**src/rtl/seq_shift_add_multiplier.sv**
```systemverilog
// Iterative shift-add multiplier: one multiplier bit per clock, WIDTH x WIDTH -> 2*WIDTH.
// Signed operands are multiplied as magnitudes and the sign is applied on the last step.
module seq_shift_add_multiplier #(
  parameter int WIDTH = 4
) (
  input  logic                 clk,
  input  logic                 rst,
  input  logic                 in_valid,
  output logic                 in_ready,
  input  logic [WIDTH-1:0]     a,
  input  logic [WIDTH-1:0]     b,
  input  logic                 is_signed,
  output logic                 out_valid,
  input  logic                 out_ready,
  output logic [2*WIDTH-1:0]   p,
  output logic [1:0]           dbg_state
);

  // Handshakes: a transfer happens on a rising edge where valid & ready are both high;
  // valid never depends combinationally on ready, and operands are sampled only then.

  localparam int CW = (WIDTH > 1) ? $clog2(WIDTH) : 1;
  localparam logic [CW-1:0] LAST = CW'(WIDTH - 1);

  typedef enum logic [1:0] {
    IDLE = 2'd0,
    RUN  = 2'd1,
    DONE = 2'd2
  } state_t;

  state_t state, state_next;

  logic [WIDTH-1:0]   mcand;
  logic [WIDTH-1:0]   mplier;
  logic [2*WIDTH-1:0] acc;
  logic [2*WIDTH-1:0] partial;
  logic [2*WIDTH-1:0] acc_sum;
  logic [CW-1:0]      count;
  logic               neg;
  logic [WIDTH-1:0]   a_mag;
  logic [WIDTH-1:0]   b_mag;
  logic               accept;
  logic               last_step;

  assign accept    = (state == IDLE) && in_valid;
  assign last_step = (state == RUN) && (count == LAST);

  // State register
  always_ff @(posedge clk) begin
    if (rst) state <= IDLE;
    else     state <= state_next;
  end

  // Next-state logic
  always_comb begin
    state_next = state;
    case (state)
      IDLE:    if (in_valid)  state_next = RUN;
      RUN:     if (last_step) state_next = DONE;
      DONE:    if (out_ready) state_next = IDLE;
      default: state_next = IDLE;
    endcase
  end

  // Output logic
  always_comb begin
    in_ready  = (state == IDLE);
    out_valid = (state == DONE);
    dbg_state = state;
  end

  // Magnitudes fit in WIDTH unsigned bits, including |-2^(WIDTH-1)|.
  always_comb begin
    a_mag   = (is_signed && a[WIDTH-1]) ? -a : a;
    b_mag   = (is_signed && b[WIDTH-1]) ? -b : b;
    partial = {{WIDTH{1'b0}}, mcand} << count;
    acc_sum = acc + (mplier[0] ? partial : '0);
  end

  always_ff @(posedge clk) begin
    if (rst) begin
      mcand  <= '0;
      mplier <= '0;
      acc    <= '0;
      count  <= '0;
      neg    <= 1'b0;
      p      <= '0;
    end else if (accept) begin
      mcand  <= a_mag;
      mplier <= b_mag;
      neg    <= is_signed & (a[WIDTH-1] ^ b[WIDTH-1]);
      acc    <= '0;
      count  <= '0;
    end else if (state == RUN) begin
      acc    <= acc_sum;
      mplier <= mplier >> 1;
      count  <= count + CW'(1);
      // Negating a zero sum yields zero, so no negative-zero case exists.
      if (last_step) p <= neg ? -acc_sum : acc_sum;
    end
  end

endmodule

```
**config.mk**
```make
export PLATFORM = ihp-sg13g2
export DESIGN_NAME = seq_shift_add_multiplier
export DESIGN_NICKNAME = d
export VERILOG_FILES = /design/src/rtl/seq_shift_add_multiplier.sv
export SDC_FILE = /design/constraint.sdc
export NUM_CORES = 1
export LEC_CHECK = 0
export BUFFER_PORTS_ARGS = -buffer_cell sg13g2_buf_2
export CAP_MARGIN = 20
export CORE_MARGIN = 25
export CORE_UTILIZATION = 45
export CTS_BUF_LIST = sg13g2_buf_8
export DETAILED_ROUTE_END_ITERATION = 6
export GPL_ROUTABILITY_DRIVEN = 0
export PLACE_DENSITY = 0.62
export SKIP_CTS_REPAIR_TIMING = 1
export SLEW_MARGIN = 20
export SYNTH_ARGS = -nofsm -noshare
export SYNTH_HDL_FRONTEND = slang
export SYNTH_SLANG_ARGS = --single-unit
```
**constraint.sdc**
```tcl
create_clock -name clk -period 3.5 [get_ports clk]
set_input_delay 0.7 -clock clk [delete_from_list [all_inputs] [get_ports clk]]
set_output_delay 0.7 -clock clk [all_outputs]
set_load 0.05 [all_outputs]
```
== Word-level counts from Yosys, hierarchy flattened ==
Index checks and enable logic that the tools add are counted.

* Bits of input ports: 13
* Word-level logic and storage cells: 41
* Output and inout bits: 12
* Flip-flop bits (word level): 29

* Mux-type cells: 10
* Reductions and logical operators: 9
* Shift-type cells: 1
* Bitwise operators: 3
* Add/subtract/negate cells: 5
* Equal/unequal tests: 6

{| class="wikitable"
|+ Operators with widths
! operator !! count
|-
| two-way mux 4 bit || 4
|-
| two-way mux 8 bit || 2
|-
| adder 8 bit || 1
|-
| negator 4 bit || 2
|-
| negator 8 bit || 1
|-
| << shifter 4 x 2 -> 8 bit || 1
|-
| two-way mux 2 bit || 3
|-
| case mux 2 bit (3 select lines) || 1
|-
| AND reduction 3 bit || 2
|-
| == test 2 bit, second input constant || 2
|-
| logical AND 1 bit || 4
|-
| inequality test 2 bit, second input constant || 2
|-
| adder 2 x 1 -> 2 bit, second input constant || 1
|-
| == test 2 x 1 -> 1 bit, second input constant || 1
|-
| zero test 2 bit || 1
|-
| inequality test 2 x 1 -> 1 bit, second input constant || 1
|-
| nonzero test 2 bit || 1
|-
| OR reduction 2 bit || 1
|-
| AND 1 bit || 1
|-
| inverter 1 bit || 1
|-
| bitwise XOR 1 bit || 1
|}

== Depth between registers and ports, before layout ==
Gate-level depths: netlist of the first run.

* Depth after elaboration: 5
* Mapped depth: 11
* Gate-level depth less buffers: 9

== Worst setup path before layout of the first run ==
Ideal clock, no wire load.

* Path type: flip-flop to flip-flop
* From: reg mplier[0]
* To: reg p[7]
* Arrival time: 1598 ps
* Slack: 1781 ps
* Clock period less this slack: 1719 ps
* Cell stages (with the launch flop): 10
* Path buffers: 0
* Path through: dfrbpq_1 nor2b_2 nand4_1 a221oi_1 or4_1 nand2_1 xnor2_1 nand4_1 a221oi_1 nand3b_1

* Longest elaborated chain between the ends: 4

{| class="wikitable"
|+ RTL lines
! what !! line !! RTL
|-
| start: declaration || 34 || <nowiki>logic [WIDTH-1:0] mplier;</nowiki>
|-
| start signal: assignment || 90 || <nowiki>mplier <= b_mag;</nowiki>
|-
| start signal: assignment || 96 || <nowiki>mplier <= mplier >> 1;</nowiki>
|-
| two-way mux 8 bit (*) || 77 || <nowiki>acc_sum = acc + (mplier[0] ? partial : '0);</nowiki>
|-
| adder 8 bit (*) || 77 ||
|-
| negator 8 bit || 99 || <nowiki>if (last_step) p <= neg ? -acc_sum : acc_sum;</nowiki>
|-
| two-way mux 8 bit (*) || 99 ||
|-
| end signal: assignment || 99 ||
|-
| end: declaration || 15 || <nowiki>output logic [2*WIDTH-1:0] p,</nowiki>
|}

Every way passes the cells marked *; elsewhere a longest branch is shown, timed or not.
A chain may end at the register's enable or synchronous reset.

== Final worst setup path of the first run ==
* From: reg count[0]
* To: reg p[7]

* Longest elaborated chain between the ends: 5
* Elaborated cells between the ends (all ways): 8
* Those cells by class: add/sub: 2; eq/ne: 1; shift: 1; mux: 2; reduce/logical: 2

{| class="wikitable"
|+ RTL lines
! what !! line !! RTL
|-
| start: declaration || 38 || <nowiki>logic [CW-1:0] count;</nowiki>
|-
| start signal: assignment || 97 || <nowiki>count <= count + CW'(1);</nowiki>
|-
| << shifter 4 x 2 -> 8 bit || 76 || <nowiki>partial = {{WIDTH{1'b0}}, mcand} << count;</nowiki>
|-
| two-way mux 8 bit || 77 ||
|-
| adder 8 bit || 77 ||
|-
| negator 8 bit || 99 ||
|-
| two-way mux 8 bit || 99 ||
|}

Several ways; a longest one is shown, not always the timed one.

==> results of run 1 <==
==> area by class of cell <==
class / count / area, um2 / area share (%)
Clock buffer: 9 / 212 / 4.77
Clock inverter: 3 / 16.3 / 0.367
Inverter: 7 / 38.1 / 0.856
Multi-Input combinational cell: 220 / 2230 / 50.0
Sequential cell: 29 / 1420 / 31.9
Tie cell: 29 / 210 / 4.73
Timing Repair Buffer: 39 / 327 / 7.34
==> worst max-delay path by stage <==
stage,to,start
2_1_floorplan,p[7],mplier[0]
3_3_place_gp,p[7],count[0]
3_5_place_dp,p[7],count[0]
4_1_cts,p[7],count[0]
5_1_grt,p[7],count[0]
6_report,p[7],count[0]
==> logic make-up after synthesis <==
group,count (synthesis)
simple gates,138
compound gates,56
flops,29
xor+xnor,20
buf+inv,20
mux,6
other cells,1
==> synth_stat cells (2+ instances only) <==
cell / instances
nor2_1: 30
dfrbpq_1: 29
nand2_1: 27
a21oi_1: 24
nand3_1: 22
xnor2_1: 16
o21ai_1: 12
and2_1: 11
nor3_1: 11
a21o_1: 8
inv_1: 7
nand2b_1: 7
a22oi_1: 6
and3_1: 6
nor2b_1: 6
a221oi_1: 5
buf_1: 5
buf_4: 5
nand4_1: 5
mux2_1: 4
or2_1: 4
xor2_1: 4
buf_8: 2
nand3b_1: 2
nor2b_2: 2
==> tightest hold or removal path: stages (launching register included) <==
cell and delay, ns:
dfrbpq_1 0.17, nand2_1 0.04, a21oi_1 0.05
==> power groups by stage <==
stage / Sequential, mW / Combinational, mW / Clock (mW)
final: 0.469 / 0.0736 / 0.292
after global routing: 0.469 / 0.0822 / 0.318
after CTS: 0.468 / 0.0727 / 0.301
after detailed placement: 0.472 / 0.0724 / 0
after global placement: 0.472 / 0.0724 / 0
after floorplan: 0.471 / 0.0557 / 0
==> sequential cells by signal, summed over array words and instances (netlist names) <==
name	count
acc	8
count	2
dbg_state	2
mcand	4
mplier	4
neg	1
p	8
==> through the flow <==
step	setup WS [ns]	cell area, um2	total power [mW]	cells	hold slack [ns]
floorplan	1.78	4100	0.527	298	0.269
global placement	1.53	4220	0.544	324	0.289
detailed placement	1.44	4220	0.544	324	0.291
CTS	1.42	4450	0.842	336	0.298
global route	1.22	4450	0.870	336	0.313
finish	1.36	4450	0.834	336	0.296
==> per-layer routing <==
metal   track usage, %  up-vias  wire length [um]
Metal4               0        0               138
Metal1               -     1068                 -
Metal2            14.1      904              4020
Metal5               0        -                 0
Metal3            9.24       21              3510
==> results_dict.tcl, run 1 <==
set metrics [dict create \
    power.share.sequential_pct 56.2 \
    layout_commonest_cell "nor2_1" \
    synth_seq_cells 29 \
    yosysWarningCount 1 \
    min_period_ns 2.14 \
    start_kind "flip-flop" \
    cap_violations 0 \
    worstPathRequired_ns 3.55 \
    p_int_uw 680 \
    run_status "finished clean" \
    synthSimpleGateAreaFrac_pct 31.5 \
    via_count 1993 \
    hold_path_depth 2 \
    tap_cells 0 \
    drv_fanout 0 \
    fill_cells 513 \
    synth_xor_xnor_area_share_pct 7.46 \
    core_area_um2 8360 \
    die_x_um 143 \
    cts_root_buffer "buf_8" \
    cts_buffers 9 \
    synth_comb_area_leader "simple AND/OR/NAND/NOR gates" \
    synth_compound_area_share_pct 14.9 \
    rrSetupSlack_ns 1.36 \
    place_hpwl_um 6030 \
    antenna_found_initial 0 \
    detail-route-antenna-nets 0 \
    grt_pass1_vias 2090 \
    grt_first_pass_wirelength_um 12500 \
    final_core_util_pct 53.2 \
    max_freq_mhz 468 \
    num-nets-final 348 \
    cts_tree "built" \
    synth_area_leaders "dfrbpq_1 36%, xnor2_1 6.0%, nor2_1 5.6%" \
    drc_errors 0 \
    min_period_over_period_pct 61.0 \
    wl_per_cell_um 22.8 \
    io_pins 25 \
    clockBufferDepth 2 \
    grt_start_max_net_pins 9 \
    ir_drop_mv 1.51 \
    hold_end "p[1]" \
    r2r-start "count[0]" \
    final_layout_size_suffix_gt1_share_pct 11.6 \
    final_cell_mix "30 x nor2_1, 29 x dfrbpq_1, 29 x tiehi" \
    ys_seq_area_share_pct 36.5 \
    die_h_um 143 \
    synth_cell_type_count 35 \
    p_leak_nw 258 \
    hold_path.class "reg2reg" \
    yosys.area.top_type "dfrbpq_1" \
    r2r_cells 10 \
    combPwrFrac_pct 8.8 \
    diodes 0 \
    arrival_ns 2.19 \
    synth.area.mux_share_pct 3.36 \
    postSynthCellCount 270 \
    power.density_nw_per_um2 187 \
    drt_iter0_markers 86 \
    rsz0062_at_grt "false" \
    drt_first_pass_iters 4 \
    cp-end-kind "flip-flop" \
    switchingPower_uw 153 \
    yosysTopAreaCellShare_pct 36.5 \
    rr_endpoint "p[7]" \
    track_usage_pct 5.69 \
    area_delta_synth_final_pct 14.3 \
    worstPathCellList "buf_1 -> or2_1 -> nand4_1 -> nand3_1 -> a21o_1 -> nand3_1 -> nor4_2 -> nand4_1 -> a221oi_1 -> nand3b_1" \
    start_util_pct 46.6 \
    num_rows 24 \
    slowest_delay_ns 0.27 \
    path_buf_inv 1 \
    crit_family "simple AND/OR/NAND/NOR gates" \
    clkSlewWorstSetupHoldPaths_ns 0.03 \
    finalSetupViolations 0 \
    grt_overflow 0 \
    finalClockSkew_ns 0.00225 \
    insertion_delay_ns 0.17 \
    hp-start "p[1]" \
    relSlewSlack_pct 88.7 \
    syn_area_um2 3890 \
    htreeDepth 3 \
    vias_per_cell 5.93 \
    hold_violations 0 \
    cts_sinks 29 \
    swShare_pct 18.4 \
    dieArea_um2 20500 \
    clkPwrFrac_pct 35.0 \
    cp.depth 10 \
    crit_fanout 8 \
    synthFlopType "dfrbpq_1" \
    worstMarginPinSlew_ns 0.284 \
    portBuffers 24 \
    drv_slew 0 \
    critPathSlowestCell "dfrbpq_1" \
    drt-total-wl_um 7660 \
    syn-mean-instance-area_um2 14.4 \
    crit_type "reg2reg" \
    setup_tns_ns 0 \
]
Note: power is estimated with default switching activity, not from simulation.
==> inputs of run 2 (changes only) <==
--- a/config.mk
+++ b/config.mk
@@ -12,7 +12,7 @@
 export CTS_BUF_LIST = sg13g2_buf_8
 export DETAILED_ROUTE_END_ITERATION = 6
 export GPL_ROUTABILITY_DRIVEN = 0
-export PLACE_DENSITY = 0.62
+export PLACE_DENSITY = 0.65
 export SKIP_CTS_REPAIR_TIMING = 1
 export SLEW_MARGIN = 20
 export SYNTH_ARGS = -nofsm -noshare
==> constraint.sdc (replaced) <==
create_clock -name clk -period 1.9 [get_ports clk]
set_input_delay 0.38 -clock clk [delete_from_list [all_inputs] [get_ports clk]]
set_output_delay 0.38 -clock clk [all_outputs]
set_load 0.05 [all_outputs]
==> run 2 against run 1 <==
Net effect: worst setup slack worse by 1.3 ns; sequential share of layout area down 0.62 points; power increased by 86%; worst hold slack worse by 0.0024 ns; global-route usage fell by 0.39 points; maximum frequency increased by 16%; clock-buffer cell count is the same; utilization increased by 1.2 points; critical path depth rose by 2; via count decreased by 0.10%; register-to-register slack lost 1.3 ns; sequential power is 85% higher.
==> results_dict.tcl, run 2 (synthesis results as in run 1) <==
set metrics [dict create \
    area_delta_synth_final_pct 16.9 \
    dieArea_um2 20500 \
    slowest_delay_ns 0.20 \
    cts_root_buffer "buf_8" \
    die_h_um 143 \
    max_freq_mhz 542 \
    grt_first_pass_wirelength_um 11800 \
    portBuffers 24 \
    worstMarginPinSlew_ns 0.276 \
    hold_violations 0 \
    dp.cells 329 \
    ir_drop_mv 1.99 \
    io_pins 25 \
    wl_metal4_um 178 \
    drc_errors 0 \
    fill_cells 500 \
    power.density_nw_per_um2 341 \
    cp.depth 12 \
    run_status "finished clean" \
    final_cell_mix "30 x nor2_1, 29 x tiehi, 27 x nand2_1, 27 x dfrbpq_1, 27 x buf_1" \
    worstPathCellList "nor2b_2 -> buf_1 -> nand4_1 -> buf_2 -> buf_1 -> a21o_1 -> nand4_1 -> nand3_1 -> nor4_2 -> nand4_1 -> a221oi_1 -> nand3b_1" \
    finalSetupViolations 0 \
    instances_no_fill 349 \
    grt_overflow 0 \
    routed-wl-metal3_um 3310 \
    antenna_found_initial 0 \
    start_kind "flip-flop" \
    place_hpwl_um 5900 \
    grt_start_max_net_pins 9 \
    diodes 0 \
    hold_path_depth 2 \
    path_buf_inv 3 \
    metal2_length_um 4070 \
    hold_path.class "reg2reg" \
    num-nets-final 361 \
    crit_family "simple AND/OR/NAND/NOR gates" \
    drt_iter0_markers 94 \
    core_area_um2 8360 \
    final_core_util_pct 54.4 \
    cts_tree "built" \
    p_leak_nw 255 \
    track_usage_pct 5.30 \
    critPathSlowestCell "nor4_2" \
    p_total_mw 1.55 \
    crit_fanout 5 \
    via_count 1991 \
    setup_tns_ns 0 \
    cts_buffers 9 \
    die_x_um 143 \
    relSlewSlack_pct 89.0 \
    clockBufferDepth 2 \
    tap_cells 0 \
    drv_fanout 0 \
    rsz0062_at_grt "true" \
    grt_pass1_vias 1965 \
    layout_commonest_cell "nor2_1" \
    cap_violations 0 \
    crit_type "reg2reg" \
    min_period_over_period_pct 97.1 \
    min_period_ns 1.84 \
    top_regs "acc (8), p (8)" \
    clkSlewWorstSetupHoldPaths_ns 0.03 \
    final_layout_size_suffix_gt1_share_pct 12.0 \
    htreeDepth 3 \
    drv_slew 0 \
    wl_per_cell_um 21.8 \
    cp-end-kind "flip-flop" \
    arrival_ns 1.89 \
    drt_first_pass_iters 4 \
    cts_sinks 29 \
    vias_per_cell 5.70 \
    start_util_pct 46.6 \
    r2r_cells 12 \
    worstPathRequired_ns 1.95 \
    detail-route-antenna-nets 0 \
    insertion_delay_ns 0.17 \
    finalClockSkew_ns 0.00534 \
    routed.top_layer "Metal5" \
    drt-total-wl_um 7620 \
    cpMostUsedCell "nand4_1" \
    num_rows 24 \
]
[run 2: cell types whose count changed in the layout (fill, tap and decap cells not counted), sizes merged]
cell | previous run | this run
buf | 48 | 61
[run 2: cell type report]
type                       instances  area [um2]  share of cell area [%]
clock buffer                       9         212                    4.67
clock inverter                     3        16.3                   0.359
inverter                           7        38.1                   0.837
multi-input combinational        220        2230                    48.9
sequential                        29        1420                    31.3
tie                               29         210                    4.63
timing repair buffer              52         423                    9.29
[run 2: metal layers]
metal | vias to the layer above | track usage (%)
Metal5 | - | 0
Metal4 | 5 | 0
Metal2 | 854 | 13.1
Metal3 | 42 | 8.64
Metal1 | 1090 | -
[run 2: tightest hold or removal path, cell delays in order, from the launching register on]
cell      delay (ns)
dfrbpq_1        0.17
nand2_1         0.03
a21oi_1         0.05
[run 2: metrics by stage]
step	setup slack (ns)	hold slack (ns)	cell area (um2)
CTS	0.0533	0.299	4490
global placement	0.120	0.287	4260
global route	-0.0704	0.316	4550
finish	0.0555	0.294	4550
floorplan	0.181	0.269	4100
detailed placement	0.0694	0.292	4260
[run 2: power breakdown]
group | internal (mW) | switching [mW]
Clock | 0.352 | 0.196
Combinational | 0.0549 | 0.0819
Sequential | 0.850 | 0.0152
Total | 1.26 | 0.293
[run 2: path summary, 6_finish.rpt]
| check | slack (ns) | end | start |
|---|---|---|---|
| min reg2reg | 0.29 | mplier[1] | mplier[2] |
| min | 0.29 | mplier[1] | mplier[2] |
| max | 0.06 | p[7] | mplier[0] |
| max reg2reg | 0.06 | p[7] | mplier[0] |
==> inputs of run 3 (changes only) <==
--- a/config.mk
+++ b/config.mk
@@ -13,6 +13,7 @@
 export DETAILED_ROUTE_END_ITERATION = 6
 export GPL_ROUTABILITY_DRIVEN = 0
 export PLACE_DENSITY = 0.65
+export SETUP_SLACK_MARGIN = 0.4
 export SKIP_CTS_REPAIR_TIMING = 1
 export SLEW_MARGIN = 20
 export SYNTH_ARGS = -nofsm -noshare
==> run 3 against run 2 <==
Net effect: sequential cell count is the same; utilization grew 2.5 points; global-route usage grew 0.071 points; clock-buffer cell count is the same; power grew 0.45%; die area is the same; via count grew 3.9%; sequential power is essentially flat; final area grew 4.5%; non-clock buffer count grew 12; final cell count grew 4.3%.
==> results_dict.tcl, run 3 (synthesis results as in run 1) <==
set metrics [dict create \
    drt_iter0_markers 140 \
    detail-route-antenna-nets 0 \
    insertion_delay_ns 0.17 \
    final_cell_area_um2 4760 \
    crit_type "reg2reg" \
    drc_errors 0 \
    die_h_um 143 \
    cts_buffers 9 \
    min_period_over_period_pct 92.2 \
    min_period_ns 1.75 \
    run_status "finished clean" \
    layout_commonest_cell "buf_1" \
    start_util_pct 46.6 \
    vias_per_cell 5.68 \
    drt-total-wl_um 7580 \
    fill_cells 475 \
    grt_first_pass_wirelength_um 12000 \
    ir_drop_mv 4.38 \
    dieArea_um2 20500 \
    p_leak_nw 247 \
    cts_root_buffer "buf_8" \
    grt_pass1_vias 2081 \
    final_cell_mix "32 x buf_1, 30 x buf_2, 29 x nor2_1, 29 x tiehi, 26 x dfrbpq_1" \
    final.setup.worst_slack_ns 0.148 \
    area_delta_synth_final_pct 22.2 \
    num-nets-final 373 \
    cts_tree "built" \
    dpl_worst_slack_ns 0.0782 \
    place_area_um2 4300 \
    diodes 0 \
    arrival_ns 1.80 \
    drt_first_pass_iters 4 \
    clockBufferDepth 2 \
    crit_fanout 8 \
    grt_start_max_net_pins 9 \
    core_area_um2 8360 \
    r2r-start "mplier[0]" \
    worstMarginPinSlew_ns 0.269 \
    place_hpwl_um 5770 \
    num_rows 24 \
    clkSlewWorstSetupHoldPaths_ns 0.03 \
    cts_sinks 29 \
    top_regs "acc (8), p (8)" \
    rsz0062_at_grt "true" \
    rr_endpoint "p[7]" \
    drv_fanout 0 \
    p_total_mw 1.56 \
    tap_cells 0 \
    final_layout_size_suffix_gt1_share_pct 17.0 \
    htreeDepth 3 \
    via_count 2068 \
    die_x_um 143 \
    grt_overflow 0 \
    cap_violations 0 \
    cp-end-kind "flip-flop" \
    setup.worst_path.start "mplier[0]" \
    hold_violations 0 \
    r2r_cells 10 \
    portBuffers 24 \
    finalSetupViolations 0 \
    wl_per_cell_um 20.8 \
    antenna_found_initial 0 \
    max_freq_mhz 571 \
    hold_path.class "reg2reg" \
    rrSetupSlack_ns 0.15 \
    multi_input_area_um2 2300 \
    power.density_nw_per_um2 327 \
    start_kind "flip-flop" \
    io_pins 25 \
    hold_end "mplier[1]" \
    track_usage_pct 5.37 \
    setup_tns_ns 0 \
    hold_path_depth 2 \
    regArea_um2 1430 \
    worstPathRequired_ns 1.95 \
    hp-start "mplier[2]" \
    relSlewSlack_pct 89.3 \
    finalClockSkew_ns 0.00202 \
    drv_slew 0 \
]
## run 3: changes by cell type in the layout (fill, tap and decap cells not counted), moves of 4 or more
cell    previous run  this run
buf_2             25        30
buf_1             27        32
nor3_2             0         4
nor3_1            11         7
## run 3: critical path: stages (launching register included)
cell and delay, ns:
dfrbpq_2 0.18, nor2b_2 0.18, nand4_1 0.17, buf_4 0.12
a221oi_1 0.15, or4_1 0.16, a21oi_2 0.09, o21ai_1 0.14
nand4_1 0.18, a221oi_1 0.17, nand3b_1 0.09
## run 3: power breakdown
part	internal (mW)	switching, mW
Combinational	0.0602	0.0854
Sequential	0.851	0.0132
Clock	0.356	0.191
Total	1.27	0.290
## run 3: final cells by class
class                   instances  share of cell area (%)
tie cells                      29                    4.42
repair buffers                 64                    11.4
clock buffers                   9                    4.46
multi-input cells             220                    48.2
inverters                       7                   0.801
flip-flops and latches         29                    30.0
clock inverters                 6                   0.686
## run 3: stage by stage
step	instances	hold slack [ns]	utilization (%)
3_3_place_gp	330	0.288	51.4
2_1_floorplan	298	0.269	-
4_1_cts	345	0.297	54.4
6_report	364	0.295	56.9
3_5_place_dp	330	0.290	51.4
5_1_grt	364	0.312	56.9
## run 3: per-layer routing
layer   GRT usage, %  vias to the layer above  wire (um)
Metal3          8.96                       44       3450
Metal1             -                     1122          -
Metal2          13.0                      899       3800
Metal5             0                        -         30
Metal4             0                        3        301
## run 3: worst max path at each step
stage	endpoint
5_1_grt	p[5]
6_report	p[7]
3_3_place_gp	p[7]
3_5_place_dp	p[7]
4_1_cts	p[7]
2_1_floorplan	p[7]
